**src/rtl/input_check.sv**
```systemverilog
`default_nettype none
// +----------------------------------------------------------------------------
// | Module      : input_check
// | Description : Player-input checker for the memory game. It synchronises the
// |               four colour buttons, decodes each press and compares it with
// |               the packed colour sequence for round_ctr+1 entries. It then
// |               pulses complete_input or fail_input.
// |               Optional feature: define INPUT_TIMEOUT_EN to fail the round
// |               after TIMEOUT_CYCLES idle cycles in WAIT_PRESS.
// | Revision    : 1.0 - initial release
// +----------------------------------------------------------------------------
module input_check #(
  parameter int RELEASE_CYCLES = 4,
  parameter int TIMEOUT_W      = 24,
  parameter int TIMEOUT_CYCLES = 10000000
) (
  input  logic        clk,
  input  logic        rst_input,
  input  logic        en_input,
  input  logic [31:0] seq_in_input,
  input  logic [3:0]  round_ctr,
  input  logic [3:0]  btn_in,
  output logic [1:0]  colour_bus,
  output logic        colour_oe,
  output logic        busy_input,
  output logic        complete_input,
  output logic        fail_input
);

  localparam logic [1:0] c_st_idle         = 2'd0;
  localparam logic [1:0] c_st_wait_press   = 2'd1;
  localparam logic [1:0] c_st_wait_release = 2'd2;

  localparam int                 c_rel_w    = $clog2(RELEASE_CYCLES + 1);
  localparam logic [c_rel_w-1:0] c_rel_last = c_rel_w'(RELEASE_CYCLES - 1);

  // Parameter sanity: the timeout limit must fit in the counter width.
  generate
    if (RELEASE_CYCLES < 1) begin : g_bad_release
      $error("input_check: RELEASE_CYCLES must be at least 1");
    end
    if (TIMEOUT_W < 1 || TIMEOUT_CYCLES < 1 || $clog2(TIMEOUT_CYCLES) > TIMEOUT_W) begin : g_bad_timeout
      $error("input_check: TIMEOUT_CYCLES does not fit in TIMEOUT_W bits");
    end
  endgenerate

  logic [3:0]         r_sync1;
  logic [3:0]         r_btn_s;
  logic [1:0]         r_state;
  logic [1:0]         w_state_next;
  logic [3:0]         r_pos;
  logic [1:0]         r_colour;
  logic               r_match;
  logic [c_rel_w-1:0] r_rel_cnt;

  logic       w_press;
  logic       w_multi;
  logic [1:0] w_colour_now;
  logic [1:0] w_expected;
  logic       w_match_now;
  logic       w_rel_done;
  logic       w_last;
  logic       w_timeout;

  logic [1:0] w_bus_next;
  logic       w_oe_next;
  logic       w_busy_next;
  logic       w_complete_next;
  logic       w_fail_next;

  always_ff @(posedge clk) begin
    if (rst_input) begin
      r_sync1 <= 4'd0;
      r_btn_s <= 4'd0;
    end else begin
      r_sync1 <= btn_in;
      r_btn_s <= r_sync1;
    end
  end

  assign w_press    = |r_btn_s;
  assign w_multi    = (r_btn_s & (r_btn_s - 4'd1)) != 4'd0;
  assign w_expected = seq_in_input[{r_pos, 1'b0} +: 2];
  assign w_last     = (r_pos == round_ctr);

  // A multi-press still echoes the lowest pressed colour, but never matches.
  always_comb begin
    w_colour_now = 2'd0;
    for (int k = 3; k >= 0; k--) begin
      if (r_btn_s[k]) begin
        w_colour_now = 2'(k);
      end
    end
  end

  assign w_match_now = !w_multi && (w_colour_now == w_expected);
  assign w_rel_done  = (r_state == c_st_wait_release) && !w_press && (r_rel_cnt == c_rel_last);

`ifdef INPUT_TIMEOUT_EN
  localparam logic [TIMEOUT_W-1:0] c_tmo_last = TIMEOUT_W'(TIMEOUT_CYCLES - 1);

  logic [TIMEOUT_W-1:0] r_tmo_cnt;

  // Held at zero outside WAIT_PRESS, so it is already clear on entry.
  always_ff @(posedge clk) begin
    if (rst_input || (r_state != c_st_wait_press) || w_press || w_timeout) begin
      r_tmo_cnt <= '0;
    end else begin
      r_tmo_cnt <= r_tmo_cnt + 1'b1;
    end
  end

  assign w_timeout = (r_state == c_st_wait_press) && !w_press && (r_tmo_cnt == c_tmo_last);
`else
  assign w_timeout = 1'b0;
`endif

  always_ff @(posedge clk) begin
    if (rst_input) begin
      r_state        <= c_st_idle;
      r_pos          <= 4'd0;
      r_colour       <= 2'd0;
      r_match        <= 1'b0;
      r_rel_cnt      <= '0;
      colour_bus     <= 2'd0;
      colour_oe      <= 1'b0;
      busy_input     <= 1'b0;
      complete_input <= 1'b0;
      fail_input     <= 1'b0;
    end else begin
      r_state        <= w_state_next;
      colour_bus     <= w_bus_next;
      colour_oe      <= w_oe_next;
      busy_input     <= w_busy_next;
      complete_input <= w_complete_next;
      fail_input     <= w_fail_next;

      if ((r_state == c_st_idle) && en_input) begin
        r_pos <= 4'd0;
      end else if (w_rel_done && r_match && !w_last) begin
        r_pos <= r_pos + 4'd1;
      end

      if ((r_state == c_st_wait_press) && w_press) begin
        r_colour  <= w_colour_now;
        r_match   <= w_match_now;
        r_rel_cnt <= '0;
      end else if (r_state == c_st_wait_release) begin
        if (w_press || w_rel_done) begin
          r_rel_cnt <= '0;
        end else begin
          r_rel_cnt <= r_rel_cnt + 1'b1;
        end
      end
    end
  end

  always_comb begin
    w_state_next = r_state;
    case (r_state)
      c_st_idle: begin
        if (en_input) begin
          w_state_next = c_st_wait_press;
        end
      end
      c_st_wait_press: begin
        if (w_press) begin
          w_state_next = c_st_wait_release;
        end else if (w_timeout) begin
          w_state_next = c_st_idle;
        end
      end
      c_st_wait_release: begin
        if (w_rel_done) begin
          w_state_next = (r_match && !w_last) ? c_st_wait_press : c_st_idle;
        end
      end
      default: w_state_next = c_st_idle;
    endcase
  end

  always_comb begin
    w_bus_next      = colour_bus;
    w_oe_next       = 1'b0;
    w_complete_next = 1'b0;
    w_fail_next     = w_timeout;
    w_busy_next     = (w_state_next != c_st_idle);
    if (r_state == c_st_wait_release) begin
      w_bus_next      = r_colour;
      w_oe_next       = !w_rel_done;
      w_complete_next = w_rel_done && r_match && w_last;
      w_fail_next     = w_rel_done && !r_match;
    end
  end

endmodule
`default_nettype wire

```
**config.mk**
```make
export PLATFORM = asap7
export DESIGN_NAME = input_check
export DESIGN_NICKNAME = d
export VERILOG_FILES = /design/src/rtl/input_check.sv
export SDC_FILE = /design/constraint.sdc
export NUM_CORES = 1
export LEC_CHECK = 0
export BUFFER_PORTS_ARGS = -buffer_cell BUFx3_ASAP7_75t_R
export CORE_MARGIN = 0.5
export CORE_UTILIZATION = 53
export CORNER = TC
export CTS_CLUSTER_DIAMETER = 20
export DETAILED_ROUTE_END_ITERATION = 16
export PLACE_DENSITY = 0.82
export SLEW_MARGIN = 20
export SYNTH_ARGS = -nofsm -noshare
export SYNTH_HDL_FRONTEND = slang
export SYNTH_SLANG_ARGS = --single-unit
```
**constraint.sdc**
```tcl
# times in ps, capacitances in fF
create_clock -name clk -period 410 [get_ports clk]
set_input_delay 41 -clock clk [delete_from_list [all_inputs] [get_ports clk]]
set_output_delay 41 -clock clk [all_outputs]
set_load 2 [all_outputs]
```
======== Yosys cells after proc, flatten, opt, wreduce, memory -nomap -nowiden ========
Cells that the tools add are included.
storage, ports and cells
  logic and storage cells ................. 56
  input port bits ......................... 43
  flip-flop bits (word level) ............. 26
  output and inout bits ................... 6
cells by class
  mux-type cells .......................... 10
  add/subtract/negate cells ............... 3
  shift-type cells ........................ 1
  bitwise logic cells ..................... 2
  equality and inequality tests ........... 5
  reduce and logical (&&, ||, !) cells .... 23
operator list
  cell                                                                   count
  32-bit by 6-bit variable part select with 2-bit output                 1
  2-bit two-way mux                                                      7
  1-bit logical AND                                                      10
  2-bit case mux with 3 select lines                                     1
  2-bit OR reduction                                                     3
  1-bit logical NOT                                                      5
  4-bit by 1-bit adder with 4-bit output, second input constant          1
  4-bit bitwise AND                                                      1
  4-bit equality test                                                    1
  4-bit nonzero test                                                     1
  4-bit OR reduction                                                     1
  4-bit by 1-bit subtractor with 4-bit output, second input constant     1
  3-bit by 1-bit adder with 3-bit output, second input constant          1
  3-bit by 2-bit equality test with 1-bit output, second input constant  1
  3-bit two-way mux                                                      1
  2-bit by 1-bit equality test with 1-bit output, second input constant  1
  2-bit equality test                                                    1
  2-bit equality test, second input constant                             1
  2-bit logical NOT                                                      1
  2-bit nonzero test                                                     1
  1-bit logical OR                                                       1
  1-bit two-way mux                                                      1
  1-bit NOT                                                              1

======== Logic depth before layout (Yosys ltp) ========
Gate-level depths: netlist of run 1.
  word-level depth ........................ 7
  depth in mapped cells ................... 8
  depth with buffers taken out ............ 7

======== Worst setup path after synthesis of run 1 ========
No wires, ideal clock.
  path type ............................... reg2reg
  from .................................... reg r_state[0]
  to ...................................... reg r_pos[3]
  cell stages (with the launch flop) ...... 8
  arrival time ............................ 282.3 ps
  setup slack ............................. 112.8 ps
  period minus slack after synthesis ...... 297.2 ps
  required time ........................... 395.1 ps
  path buffers ............................ 0
  library setup time ...................... 14.9 ps
  path through ............................ DFFHQNx1 -> INVx2 -> OR5x1 -> OR4x1 -> OR3x1 -> OR2x2 -> XNOR2x1 -> AND2x4
on the way
  word-level cells in the longest chain between the ends .. 5
  elaborated cells between the ends (all ways) .. 8
  those cells by class .................... 1 x eq/ne; 7 x reduce/logical
ends and longest elaborated chain
  what                             line  source
  start, declared                  49    logic [1:0] r_state;
  start signal, assigned           120   r_state <= c_st_idle;
  start signal, assigned           131   r_state <= w_state_next;
  2-bit equality test              97    assign w_rel_done = (r_state == c_st_wait_release) && !w_press && (r_rel_cnt == c_rel_last);
  1-bit logical AND (2 in series)  97
  1-bit logical AND (2 in series)  140   end else if (w_rel_done && r_match && !w_last) begin
  end signal, assigned             141   r_pos <= r_pos + 4'd1;
  end, declared                    51    logic [3:0] r_pos;
Parallel ways exist; a longest one is shown, timed or not.
A chain may end at the register's enable or synchronous reset.

======== Final worst setup path of run 1 ========
  from .................................... reg r_pos[0]
  to ...................................... reg r_pos[3]
on the way
  word-level cells in the longest chain between the ends .. 3
  elaborated cells between the ends (all ways) .. 4
  those cells by class .................... 1 x add/sub; 1 x eq/ne; 2 x reduce/logical
ends and longest elaborated chain
  what
  branches (longest 3 deep; another with 4-bit by 1-bit adder with 4-bit output)
Several ways; the timed one is not identified.

==> PnR_summary.wiki, run 1 <==
{| class="wikitable"
! Metric !! Value
|-
| H-tree levels || 1
|-
| Count of unique library cells instantiated by Yosys || 27
|-
| Area inside the core boundary || 39.2 µm²
|-
| Gate count after technology mapping || 186
|-
| Overall overflow remaining after global route || 0
|-
| Layout Skew || 4.49 ps
|-
| Sequential share of the synthesized area || 0.349
|-
| Count of antenna-violating nets left after detailed routing || 0
|-
| Final max-slew violation count || 0
|-
| Maximum Capacitance Violations || 0
|-
| Worst Tran Pin Value || 96.1 ps
|-
| Worst Setup Slack, final || 85.3 ps
|-
| Initial Utilization || 0.554
|-
| Final cycle utilization of the critical path || 0.792
|-
| Detail-routed net length per standard cell || 1.22 µm
|-
| Iteration-0 DRC count of the detailed router || 48
|-
| Vias in the first global route || 1582
|-
| # DRC || 0
|-
| Endpoints failing setup || 0
|-
| Commonest cells after routing, fill and taps aside || BUFx3 (50), INVx1 (33), NAND2x1 (29)
|-
| Tot Pwr || 0.000144 W
|-
| Signal arrival time at the worst endpoint || 369 ps
|-
| CP Cell Sequence || XOR2x2 > AND4x1 > OR4x1 > OR3x1 > OR2x2 > XNOR2x1 > AND2x4
|-
| Period minus WS final || 325 ps
|-
| Most used DFF post-synth || DFFHQNx1
|-
| Number of flip-flops and latches in the synthesized netlist || 26
|-
| TNS Setup || 0 ps
|-
| Most common cell after layout, fill and taps aside || BUFx3
|-
| Synth Net Count || 229
|-
| Final #Nets || 281
|-
| Number of top-level pins || 49
|-
| Number of detailed-routing iterations run before antenna repair || 2
|-
| Number of hold buffers added after cts || 4
|-
| DP Worst Slack || 88.1 ps
|-
| Clock-pin slew on the worst setup and hold paths || 43 ps
|-
| Die X || 7.41 µm
|-
| CP Data Required Time || 454 ps
|-
| Antenna diode count || 0
|-
| Max-Slew Margin vs Limit || 0.700
|-
| Fraction of layout instances using a drive strength above 1 || 0.418
|-
| Worst-Skew Late Latency || 51 ps
|-
| Reported leakage power || 24.7 nW
|-
| Setup repair after global routing missed its margin || false
|-
| VDD IR max || 2230 µV
|-
| Quantity of I/O buffers inserted on ports || 48
|-
| Share of synthesized flip-flops with an asynchronous set or reset || 0
|-
| Via count || 1625
|-
| Worst Path Class, Setup || flip-flop to flip-flop
|-
| CTS Root Buffer Type || BUFx2
|-
| Achievable clock frequency || 3080 MHz
|-
| Die H || 7.41 µm
|-
| Via-per-instance ratio || 5.74
|-
| Worst Hold Class || primary input to flip-flop
|-
| Placer congestion estimate || 0.501
|-
| # rows || 23
|-
| Post-DP HPWL || 288 µm
|-
| Area of the die || 54.8 µm²
|-
| Slowest stage cell on the critical path || DFFHQNx1
|-
| Post-synthesis to final-layout area growth || 26.7%
|-
| TritonCTS Buffers || 3
|-
| Global-route usage over all layers || 0.0873
|-
| Global-route wire length before repair || 589 µm
|-
| Setup crit end kind || flip-flop
|-
| P per Cell Area || 5230 nW/µm²
|-
| Routed Wire Length || 346 µm
|-
| Count of instances resized after the clock tree is built || 0
|-
| Clock tree from TritonCTS || built
|-
| Netlist Area Pre-Place || 21.8 µm²
|-
| Highest fanout seen on the critical path || 14
|-
| Warnings from Yosys || 1
|-
| Final Hold Violating Endpoints || 0
|-
| Clock buffer depth || 2
|-
| Clock tree sinks || 26
|-
| Setup Buffers After CTS || 0
|-
| CP startpoint kind || flip-flop
|-
| Average cell area after synthesis || 0.117 µm²
|-
| Status || completed
|-
| Stage delay of the slowest cell on the critical path || 95 ps
|-
| Largest net degree at the start of global routing || 23
|}
-- through the flow --
stage               area (µm²)  utilization  hold slack (ps)  std cells
floorplan                 21.8            -             47.0        186
global placement          26.9        0.686             49.0        275
detailed placement        26.9        0.686             49.6        275
CTS                       27.6        0.702             3.53        283
global route              27.6        0.702             1.24        283
finish                    27.6        0.702             3.52        283
-- cell families after synthesis --
group / share of synthesized area
simple gates: 0.308
buf+inv: 0.0938
xor+xnor: 0.0375
flops: 0.349
compound gates: 0.212
-- routing by layer --
metal / track usage / wire length [µm] / share of wire
M2: 0.185 / 138 / 0.40
M6: 0 / 0 / 0
M4: 0.0331 / 33 / 0.095
M3: 0.181 / 161 / 0.47
M7: 0 / 0 / 0
M5: 0.0257 / 11 / 0.032
-- critical path, delay by kind of cell (launching register included) --
kind	cells	cell delay, ps
simple gates	5	162
flops	1	95
xor+xnor	2	60
-- sequential cells by signal (all words and copies together), names as in the netlist --
| signal | flops |
|---|---|
| r_btn_s | 4 |
| colour_oe | 1 |
| complete_input | 1 |
| r_state | 2 |
| r_sync1 | 4 |
| r_pos | 4 |
| busy_input | 1 |
| colour_bus | 2 |
| r_match | 1 |
| r_colour | 2 |
| r_rel_cnt | 3 |
| fail_input | 1 |
-- worst paths after layout --
| kind | from | end | slack (ps) | cells after the start |
|---|---|---|---|---|
| worst max register to register | r_pos[0]$_SDFFE_PP0P_ | r_pos[3]$_SDFFE_PP0P_ | 85 | 7 |
| worst max-delay path | r_pos[0]$_SDFFE_PP0P_ | r_pos[3]$_SDFFE_PP0P_ | 85 | 7 |
| worst min register to register | r_sync1[3]$_SDFF_PP0_ | r_btn_s[3]$_SDFF_PP0_ | 45 | 1 |
| worst min-delay path | rst_input | r_btn_s[3]$_SDFF_PP0_ | 4 | 2 |
-- final cells by class --
cell class	count	area, µm²
clock buffer	4	0.335
sequential	26	7.58
inverter	34	1.50
fill	211	11.7
multi-input combinational	119	12.1
tap	46	1.34
timing repair buffer	54	4.67
-- cells in the mapped netlist (5+ instances only) --
cell / count / share of area
OR3x1: 6 / 0.024
AND2x2: 9 / 0.036
OR2x2: 6 / 0.024
BUFx2: 5 / 0.017
OA211x2: 18 / 0.097
NOR2x1: 6 / 0.024
DFFHQNx1: 26 / 0.35
NAND2x1: 29 / 0.12
INVx1: 33 / 0.066
AND3x1: 8 / 0.032
AO21x1: 8 / 0.032
-- power breakdown --
part | switching [W] | leakage (nW) | internal, W
registers | 0.00000237 | 5.77 | 0.0000777
logic | 0.0000120 | 18.6 | 0.0000181
clock network | 0.0000218 | 0.341 | 0.0000120
total | 0.0000362 | 24.7 | 0.000108
Power figures use the tool's default switching activity.
==> run 2: changes to the inputs <==
Clock period 410 ps to 337 ps, I/O delays scaled along.
==> run 2 against run 1 <==
  * Cell count increased by 2.5%
  * First-iteration DRC count decreased by 38%
  * Fmax increased by 6.3%
  * Clock power increased by 20%
  * Worst setup slack worse by 54 ps
  * Combinational power up 29%
  * Sequential share of layout area decreased by 0.58 points
  * Global-route usage rose by 0.41 points
  * Wire length rose by 2.6%
  * Hold slack improved by 6.5 ps
  * Highest routed layer unchanged
  * Largest power group unchanged
  * Count of clock-buffer cells in the layout did not move
==> PnR_summary.wiki, run 2 (synthesis results as in run 1) <==
{| class="wikitable"
! Metric !! Value
|-
| Global-route usage over all layers || 0.0913 (was 0.0873)
|-
| Number of top-level pins || 49 (unchanged)
|-
| TNS Setup || 0 ps (unchanged)
|-
| Worst Path Class, Setup || flip-flop to flip-flop (unchanged)
|-
| Iteration-0 DRC count of the detailed router || 30 (was 48)
|-
| Clock buffer depth || 2 (unchanged)
|-
| Fraction of layout instances using a drive strength above 1 || 0.434 (was 0.418)
|-
| Clock tree from TritonCTS || built (unchanged)
|-
| Slowest stage cell on the critical path || DFFHQNx1 (unchanged)
|-
| Initial Utilization || 0.554 (unchanged)
|-
| Final Hold Violating Endpoints || 0 (unchanged)
|-
| Setup repair after global routing missed its margin || false (unchanged)
|-
| Overall overflow remaining after global route || 0 (unchanged)
|-
| Via-per-instance ratio || 5.80 (was 5.74)
|-
| Area of the die || 54.8 µm² (unchanged)
|-
| Period minus WS final || 305 ps (was 325 ps)
|-
| Setup crit end kind || flip-flop (unchanged)
|-
| Placer congestion estimate || 0.495 (was 0.501)
|-
| Global-route wire length before repair || 612 µm (was 589 µm)
|-
| Worst Hold Class || primary input to flip-flop (unchanged)
|-
| Routed Wire Length || 355 µm (was 346 µm)
|-
| Status || completed (unchanged)
|-
| # rows || 23 (unchanged)
|-
| Most common cell after layout, fill and taps aside || BUFx3 (unchanged)
|-
| Worst Hold Slack || 10.0 ps (was 3.52 ps)
|-
| Count of antenna-violating nets left after detailed routing || 0 (unchanged)
|-
| Count of instances resized after the clock tree is built || 0 (unchanged)
|-
| Maximum Capacitance Violations || 0 (unchanged)
|-
| Antenna diode count || 0 (unchanged)
|-
| Util after Layout || 0.718 (was 0.702)
|-
| Vias in the first global route || 1694 (was 1582)
|-
| Final cycle utilization of the critical path || 0.906 (was 0.792)
|-
| H-tree levels || 1 (unchanged)
|-
| TritonCTS Buffers || 3 (unchanged)
|-
| Clock tree sinks || 26 (unchanged)
|-
| Clock-pin slew on the worst setup and hold paths || 41 ps (was 43 ps)
|-
| CP Data Required Time || 377 ps (was 454 ps)
|-
| Max-Slew Margin vs Limit || 0.781 (was 0.700)
|-
| Achievable clock frequency || 3270 MHz (was 3080 MHz)
|-
| Number of detailed-routing iterations run before antenna repair || 2 (unchanged)
|-
| Via count || 1683 (was 1625)
|-
| Setup Buffers After CTS || 0 (unchanged)
|-
| Area inside the core boundary || 39.2 µm² (unchanged)
|-
| Worst path bufs/invs || 0 (unchanged)
|-
| Leading registers by flop count || r_btn_s x4, r_pos x4, r_sync1 x4 (unchanged)
|-
| Highest fanout seen on the critical path || 5 (was 14)
|-
| Worst-Skew Late Latency || 50 ps (was 51 ps)
|-
| Wire length on M4 || 29 µm (was 33 µm)
|-
| Filler-free cell count of the finished design || 290 (was 283)
|-
| CTS Root Buffer Type || BUFx2 (unchanged)
|-
| Worst Tran Pin Value || 70.2 ps (was 96.1 ps)
|-
| Signal arrival time at the worst endpoint || 345 ps (was 369 ps)
|-
| Post-DP HPWL || 294 µm (was 288 µm)
|-
| Die X || 7.41 µm (unchanged)
|-
| # DRC || 0 (unchanged)
|-
| Post-synthesis to final-layout area growth || 29.4% (was 26.7%)
|-
| P per Cell Area || 6250 nW/µm² (was 5230 nW/µm²)
|-
| CP Cell Sequence || NAND2x1 > OR3x1 > OR4x1 > OR3x1 > OR2x2 > XNOR2x1 > AND2x4 (was XOR2x2 > AND4x1 > OR4x1 > OR3x1 > OR2x2 > XNOR2x1 > AND2x4)
|-
| Reported leakage power || 25.8 nW (was 24.7 nW)
|-
| Stage delay of the slowest cell on the critical path || 70 ps (was 95 ps)
|-
| Routed length on M3 || 182 µm (was 161 µm)
|-
| Endpoints failing setup || 0 (unchanged)
|-
| Fillers || 205 (was 211)
|-
| Quantity of I/O buffers inserted on ports || 48 (unchanged)
|-
| Layout Skew || 4.41 ps (was 4.49 ps)
|-
| Placed insts || 281 (was 275)
|-
| Commonest cells after routing, fill and taps aside || BUFx3 (56), INVx1 (33), NAND2x1 (29) (was BUFx3 (50), INVx1 (33), NAND2x1 (29))
|-
| VDD IR max || 2770 µV (was 2230 µV)
|-
| CP startpoint kind || flip-flop (unchanged)
|-
| Die H || 7.41 µm (unchanged)
|-
| M2 wire length || 132 µm (was 138 µm)
|-
| Final #Nets || 288 (was 281)
|-
| Final max-slew violation count || 0 (unchanged)
|-
| Largest net degree at the start of global routing || 23 (unchanged)
|-
| Crit path top cell by count || OR3x1
|-
| Cell family with most CP delay || simple AND/OR/NAND/NOR gates (unchanged)
|-
| Detail-routed net length per standard cell || 1.22 µm (about the same)
|}
==> run 2: cell type report <==
type | count | area [µm²] | share of cell area
flip-flops and latches | 26 | 7.58 | 0.269
inverters | 34 | 1.50 | 0.0533
well taps | 46 | 1.34 | 0.0476
multi-input cells | 119 | 12.1 | 0.431
clock buffers | 4 | 0.335 | 0.0119
repair buffers | 61 | 5.26 | 0.187
==> run 2: path summary, 6_finish.rpt <==
| path | from | to | slack (ps) | cells past startpoint |
|---|---|---|---|---|
| max | r_btn_s[1]$_SDFF_PP0_ | r_pos[3]$_SDFFE_PP0P_ | 32 | 7 |
| min | btn_in[3] | r_sync1[3]$_SDFF_PP0_ | 10 | 3 |
| max reg2reg | r_btn_s[1]$_SDFF_PP0_ | r_pos[3]$_SDFFE_PP0P_ | 32 | 7 |
| min reg2reg | r_sync1[2]$_SDFF_PP0_ | r_btn_s[2]$_SDFF_PP0_ | 48 | 1 |
==> run 2: what timing repair did <==
item                                   4_1_cts  5_1_grt
hold buffers                                 5        0
setup endpoints to repair                    0        0
endpoints found under the hold margin        9        0
==> run 2: layer usage <==
metal  vias to the layer above  GRT usage  share of wire
M1                         733          -              -
M2                         841      0.184           0.37
M3                          81      0.200           0.51
M4                          28     0.0355          0.082
M5                           0     0.0222          0.031
M6                           0          0              0
M7                           -          0              0
==> run 2: where the power goes <==
group / leakage [nW] / switching [W] / total, W / internal [W]
Clock: 0.341 / 0.0000259 / 0.0000405 / 0.0000146
Sequential: 5.77 / 0.00000202 / 0.0000965 / 0.0000945
Combinational: 19.7 / 0.0000158 / 0.0000389 / 0.0000231
==> run 2: tightest hold or removal path, delay by kind of cell <==
| kind | cells | cell delay (ps) |
|---|---|---|
| buffers and inverters | 2 | 30 |
| and+or+nand+nor | 1 | 17 |
==> run 2: through the flow <==
step | setup slack [ps] | total power [W] | instance area, µm²
final | 31.6 | 0.000176 | 28.2
after global routing | 22.3 | 0.000181 | 28.2
after CTS | 31.0 | 0.000177 | 28.2
after detailed placement | 39.2 | 0.000139 | 27.5
after global placement | 42.7 | 0.000138 | 27.5
after floorplan | 39.8 | 0.000122 | 21.8
==> run 3: changes to the inputs <==
Settings changed: BUFFER_PORTS_ARGS -buffer_cell BUFx3_ASAP7_75t_R to -buffer_cell BUFx2_ASAP7_75t_R, CELL_PAD_IN_SITES_DETAIL_PLACEMENT set to 0, CELL_PAD_IN_SITES_GLOBAL_PLACEMENT set to 1, CORE_UTILIZATION 53 to 40, PLACE_DENSITY 0.82 to not set, PLACE_DENSITY_LB_ADDON set to 0.1.
==> run 3 against run 2 <==
  * Flip-flop and latch count stayed put
  * Clock power is 16% lower
  * Sequential share of layout area is 0.73 points higher
  * Core utilization is 20 points lower
  * Hold slack worse by 6.5 ps
  * Sequential power hardly changed
  * Clock skew is 0.16 ps lower
  * Via count is 0.18% higher
  * Final area is 2.6% lower
  * Die area is 28% higher
  * Fmax is 0.43% lower
  * Critical path type unchanged
  * Critical endpoint unchanged
  * Largest power group unchanged
==> PnR_summary.wiki, run 3 (synthesis results as in run 1) <==
{| class="wikitable"
! Metric !! Value
|-
| Wire length on M4 || 25 µm (was 29 µm)
|-
| Worst-Skew Late Latency || 49 ps (was 50 ps)
|-
| Count of antenna-violating nets left after detailed routing || 0 (unchanged)
|-
| Flop2flop setup slack || 30 ps (was 32 ps)
|-
| Final #Nets || 286 (was 288)
|-
| Overall overflow remaining after global route || 0 (unchanged)
|-
| Slowest stage cell on the critical path || DFFHQNx1 (unchanged)
|-
| Iteration-0 DRC count of the detailed router || 17 (was 30)
|-
| # rows || 27 (was 23)
|-
| Max-Slew Margin vs Limit || 0.777 (was 0.781)
|-
| Worst Hold Class || primary input to flip-flop (unchanged)
|-
| CP startpoint kind || flip-flop (unchanged)
|-
| Clock network power share || 0.205 (was 0.230)
|-
| Net switching power figure || 0.0000424 W (was 0.0000437 W)
|-
| Fraction of layout instances using a drive strength above 1 || 0.427 (was 0.434)
|-
| Post-DP HPWL || 322 µm (was 294 µm)
|-
| Placer congestion estimate || 0.509 (was 0.495)
|-
| CTS Root Buffer Type || BUFx2 (unchanged)
|-
| # DRC || 0 (unchanged)
|-
| Clock-pin slew on the worst setup and hold paths || 40 ps (was 41 ps)
|-
| Initial Utilization || 0.409 (was 0.554)
|-
| Global-route usage over all layers || 0.0726 (was 0.0913)
|-
| Most common cell after layout, fill and taps aside || BUFx2 (was BUFx3)
|-
| Area inside the core boundary || 53.1 µm² (was 39.2 µm²)
|-
| Area occupied by registers || 7.58 µm² (unchanged)
|-
| Final cycle utilization of the critical path || 0.910 (was 0.906)
|-
| Quantity of I/O buffers inserted on ports || 48 (unchanged)
|-
| Via-per-instance ratio || 5.72 (was 5.80)
|-
| Number of detailed-routing iterations run before antenna repair || 3 (was 2)
|-
| Via count || 1686 (was 1683)
|-
| Signal arrival time at the worst endpoint || 345 ps (about the same)
|-
| Routed Wire Length || 385 µm (was 355 µm)
|-
| Worst Path Class, Setup || flip-flop to flip-flop (unchanged)
|-
| Global-route wire length before repair || 646 µm (was 612 µm)
|-
| Antenna diode count || 0 (unchanged)
|-
| Vias in the first global route || 1718 (was 1694)
|-
| Worst Tran Pin Value || 71.3 ps (was 70.2 ps)
|-
| Routed length on M3 || 193 µm (was 182 µm)
|-
| H-tree levels || 1 (unchanged)
|-
| Crit path top cell by count || OR3x1 (unchanged)
|-
| Endpoints failing setup || 0 (unchanged)
|-
| Fillers || 305 (was 205)
|-
| Detail-routed net length per standard cell || 1.31 µm (was 1.22 µm)
|-
| Leading registers by flop count || r_btn_s x4, r_pos x4, r_sync1 x4 (unchanged)
|-
| Largest net degree at the start of global routing || 23 (unchanged)
|-
| Post-synthesis to final-layout area growth || 26.0% (was 29.4%)
|-
| Final Hold Violating Endpoints || 0 (unchanged)
|-
| Maximum Capacitance Violations || 0 (unchanged)
|-
| P per Cell Area || 6050 nW/µm² (was 6250 nW/µm²)
|-
| Clock tree from TritonCTS || built (unchanged)
|-
| Total area of multi-input combinational cells || 12.1 µm² (unchanged)
|-
| M2 wire length || 153 µm (was 132 µm)
|-
| Setup crit end kind || flip-flop (unchanged)
|-
| TNS Setup || 0 ps (unchanged)
|-
| Achievable clock frequency || 3260 MHz (was 3270 MHz)
|-
| Die X || 8.37 µm (was 7.41 µm)
|-
| Share of power burned in registers || 0.583 (was 0.548)
|-
| CP Cell Sequence || NAND2x1 > OR3x1 > OR4x1 > OR3x1 > OR2x2 > XNOR2x1 > AND2x4 (unchanged)
|-
| Final max-slew violation count || 0 (unchanged)
|-
| Reported leakage power || 23.6 nW (was 25.8 nW)
|-
| Die H || 8.37 µm (was 7.41 µm)
|-
| Status || completed (unchanged)
|-
| Layout Skew || 4.24 ps (was 4.41 ps)
|-
| Clock tree sinks || 26 (unchanged)
|-
| Stage delay of the slowest cell on the critical path || 70 ps (about the same)
|-
| VDD IR max || 1820 µV (was 2770 µV)
|-
| Setup Buffers After CTS || 0 (unchanged)
|-
| Gate power share || 0.212 (was 0.221)
|-
| Area of the die || 70.1 µm² (was 54.8 µm²)
|-
| Number of top-level pins || 49 (unchanged)
|-
| Pint || 0.000123 W (was 0.000132 W)
|-
| Switching part of the total power || 0.256 (was 0.248)
|-
| Setup repair after global routing missed its margin || false (unchanged)
|-
| Commonest cells after routing, fill and taps aside || BUFx2 (55), INVx1 (33), NAND2x1 (29) (was BUFx3 (56), INVx1 (33), NAND2x1 (29))
|-
| Period minus WS final || 307 ps (was 305 ps)
|-
| Worst Hold Slack || 3.54 ps (was 10.0 ps)
|-
| Clock buffer depth || 2 (unchanged)
|-
| TritonCTS Buffers || 3 (unchanged)
|-
| Highest fanout seen on the critical path || 5 (unchanged)
|-
| CP Data Required Time || 376 ps (was 377 ps)
|}
-- run 3: changes by cell type in the layout (fill, tap and decap cells not counted) --
cell and change:
BUFx3 -49, BUFx4f -1, BUFx2 +47
-- run 3: path summary, 6_finish.rpt --
kind,startpoint,endpoint,cells past startpoint
worst max-delay path,r_btn_s[1]$_SDFF_PP0_,r_pos[3]$_SDFFE_PP0P_,7
worst max register to register,r_btn_s[1]$_SDFF_PP0_,r_pos[3]$_SDFFE_PP0P_,7
worst min-delay path,rst_input,r_btn_s[3]$_SDFF_PP0_,2
worst min register to register,r_sync1[0]$_SDFF_PP0_,r_btn_s[0]$_SDFF_PP0_,1
-- run 3: metal layers --
layer / vias up / global-route usage / share of wire
M1: 726 / - / -
M7: - / 0 / 0
M6: 0 / 0 / 0
M4: 28 / 0.0267 / 0.065
M3: 75 / 0.156 / 0.50
M5: 0 / 0.0146 / 0.029
M2: 857 / 0.152 / 0.40
-- run 3: stage by stage --
stage | area, µm² | instances | total power (W) | worst slack, ps | util
2_1_floorplan | 21.8 | 186 | 0.000122 | 39.8 | -
3_3_place_gp | 26.9 | 288 | 0.000135 | 41.8 | 0.506
3_5_place_dp | 26.9 | 288 | 0.000135 | 37.4 | 0.506
4_1_cts | 27.4 | 295 | 0.000167 | 30.3 | 0.516
5_1_grt | 27.4 | 295 | 0.000171 | 20.6 | 0.516
6_report | 27.4 | 295 | 0.000166 | 30.3 | 0.516
-- run 3: repair_timing --
action / 4_1_cts / 5_1_grt
hold buffers: 4 / 0
hold endpoints to repair: 4 / 0
resized for setup: 0 / 0
-- run 3: area by class of cell --
type,instances,area share
Tap cell,54,0.0574
Sequential cell,26,0.277
Timing Repair Buffer,59,0.161
Inverter,34,0.0548
Multi-Input combinational cell,119,0.443
Clock buffer,3,0.00798
-- run 3: critical path, delay by kind of cell (launching register included) --
kind | cells | cell delay, ps
XOR/XNOR | 1 | 14
flip-flops | 1 | 70
AND/OR/NAND/NOR | 6 | 211
-- run 3: power groups by stage --
stage	sequential (W)	clock, W	combinational, W
floorplan	0.000101	0	0.0000211
global placement	0.000101	0	0.0000341
detailed placement	0.000101	0	0.0000344
CTS	0.0000967	0.0000351	0.0000353
global route	0.0000968	0.0000370	0.0000370
finish	0.0000967	0.0000340	0.0000352
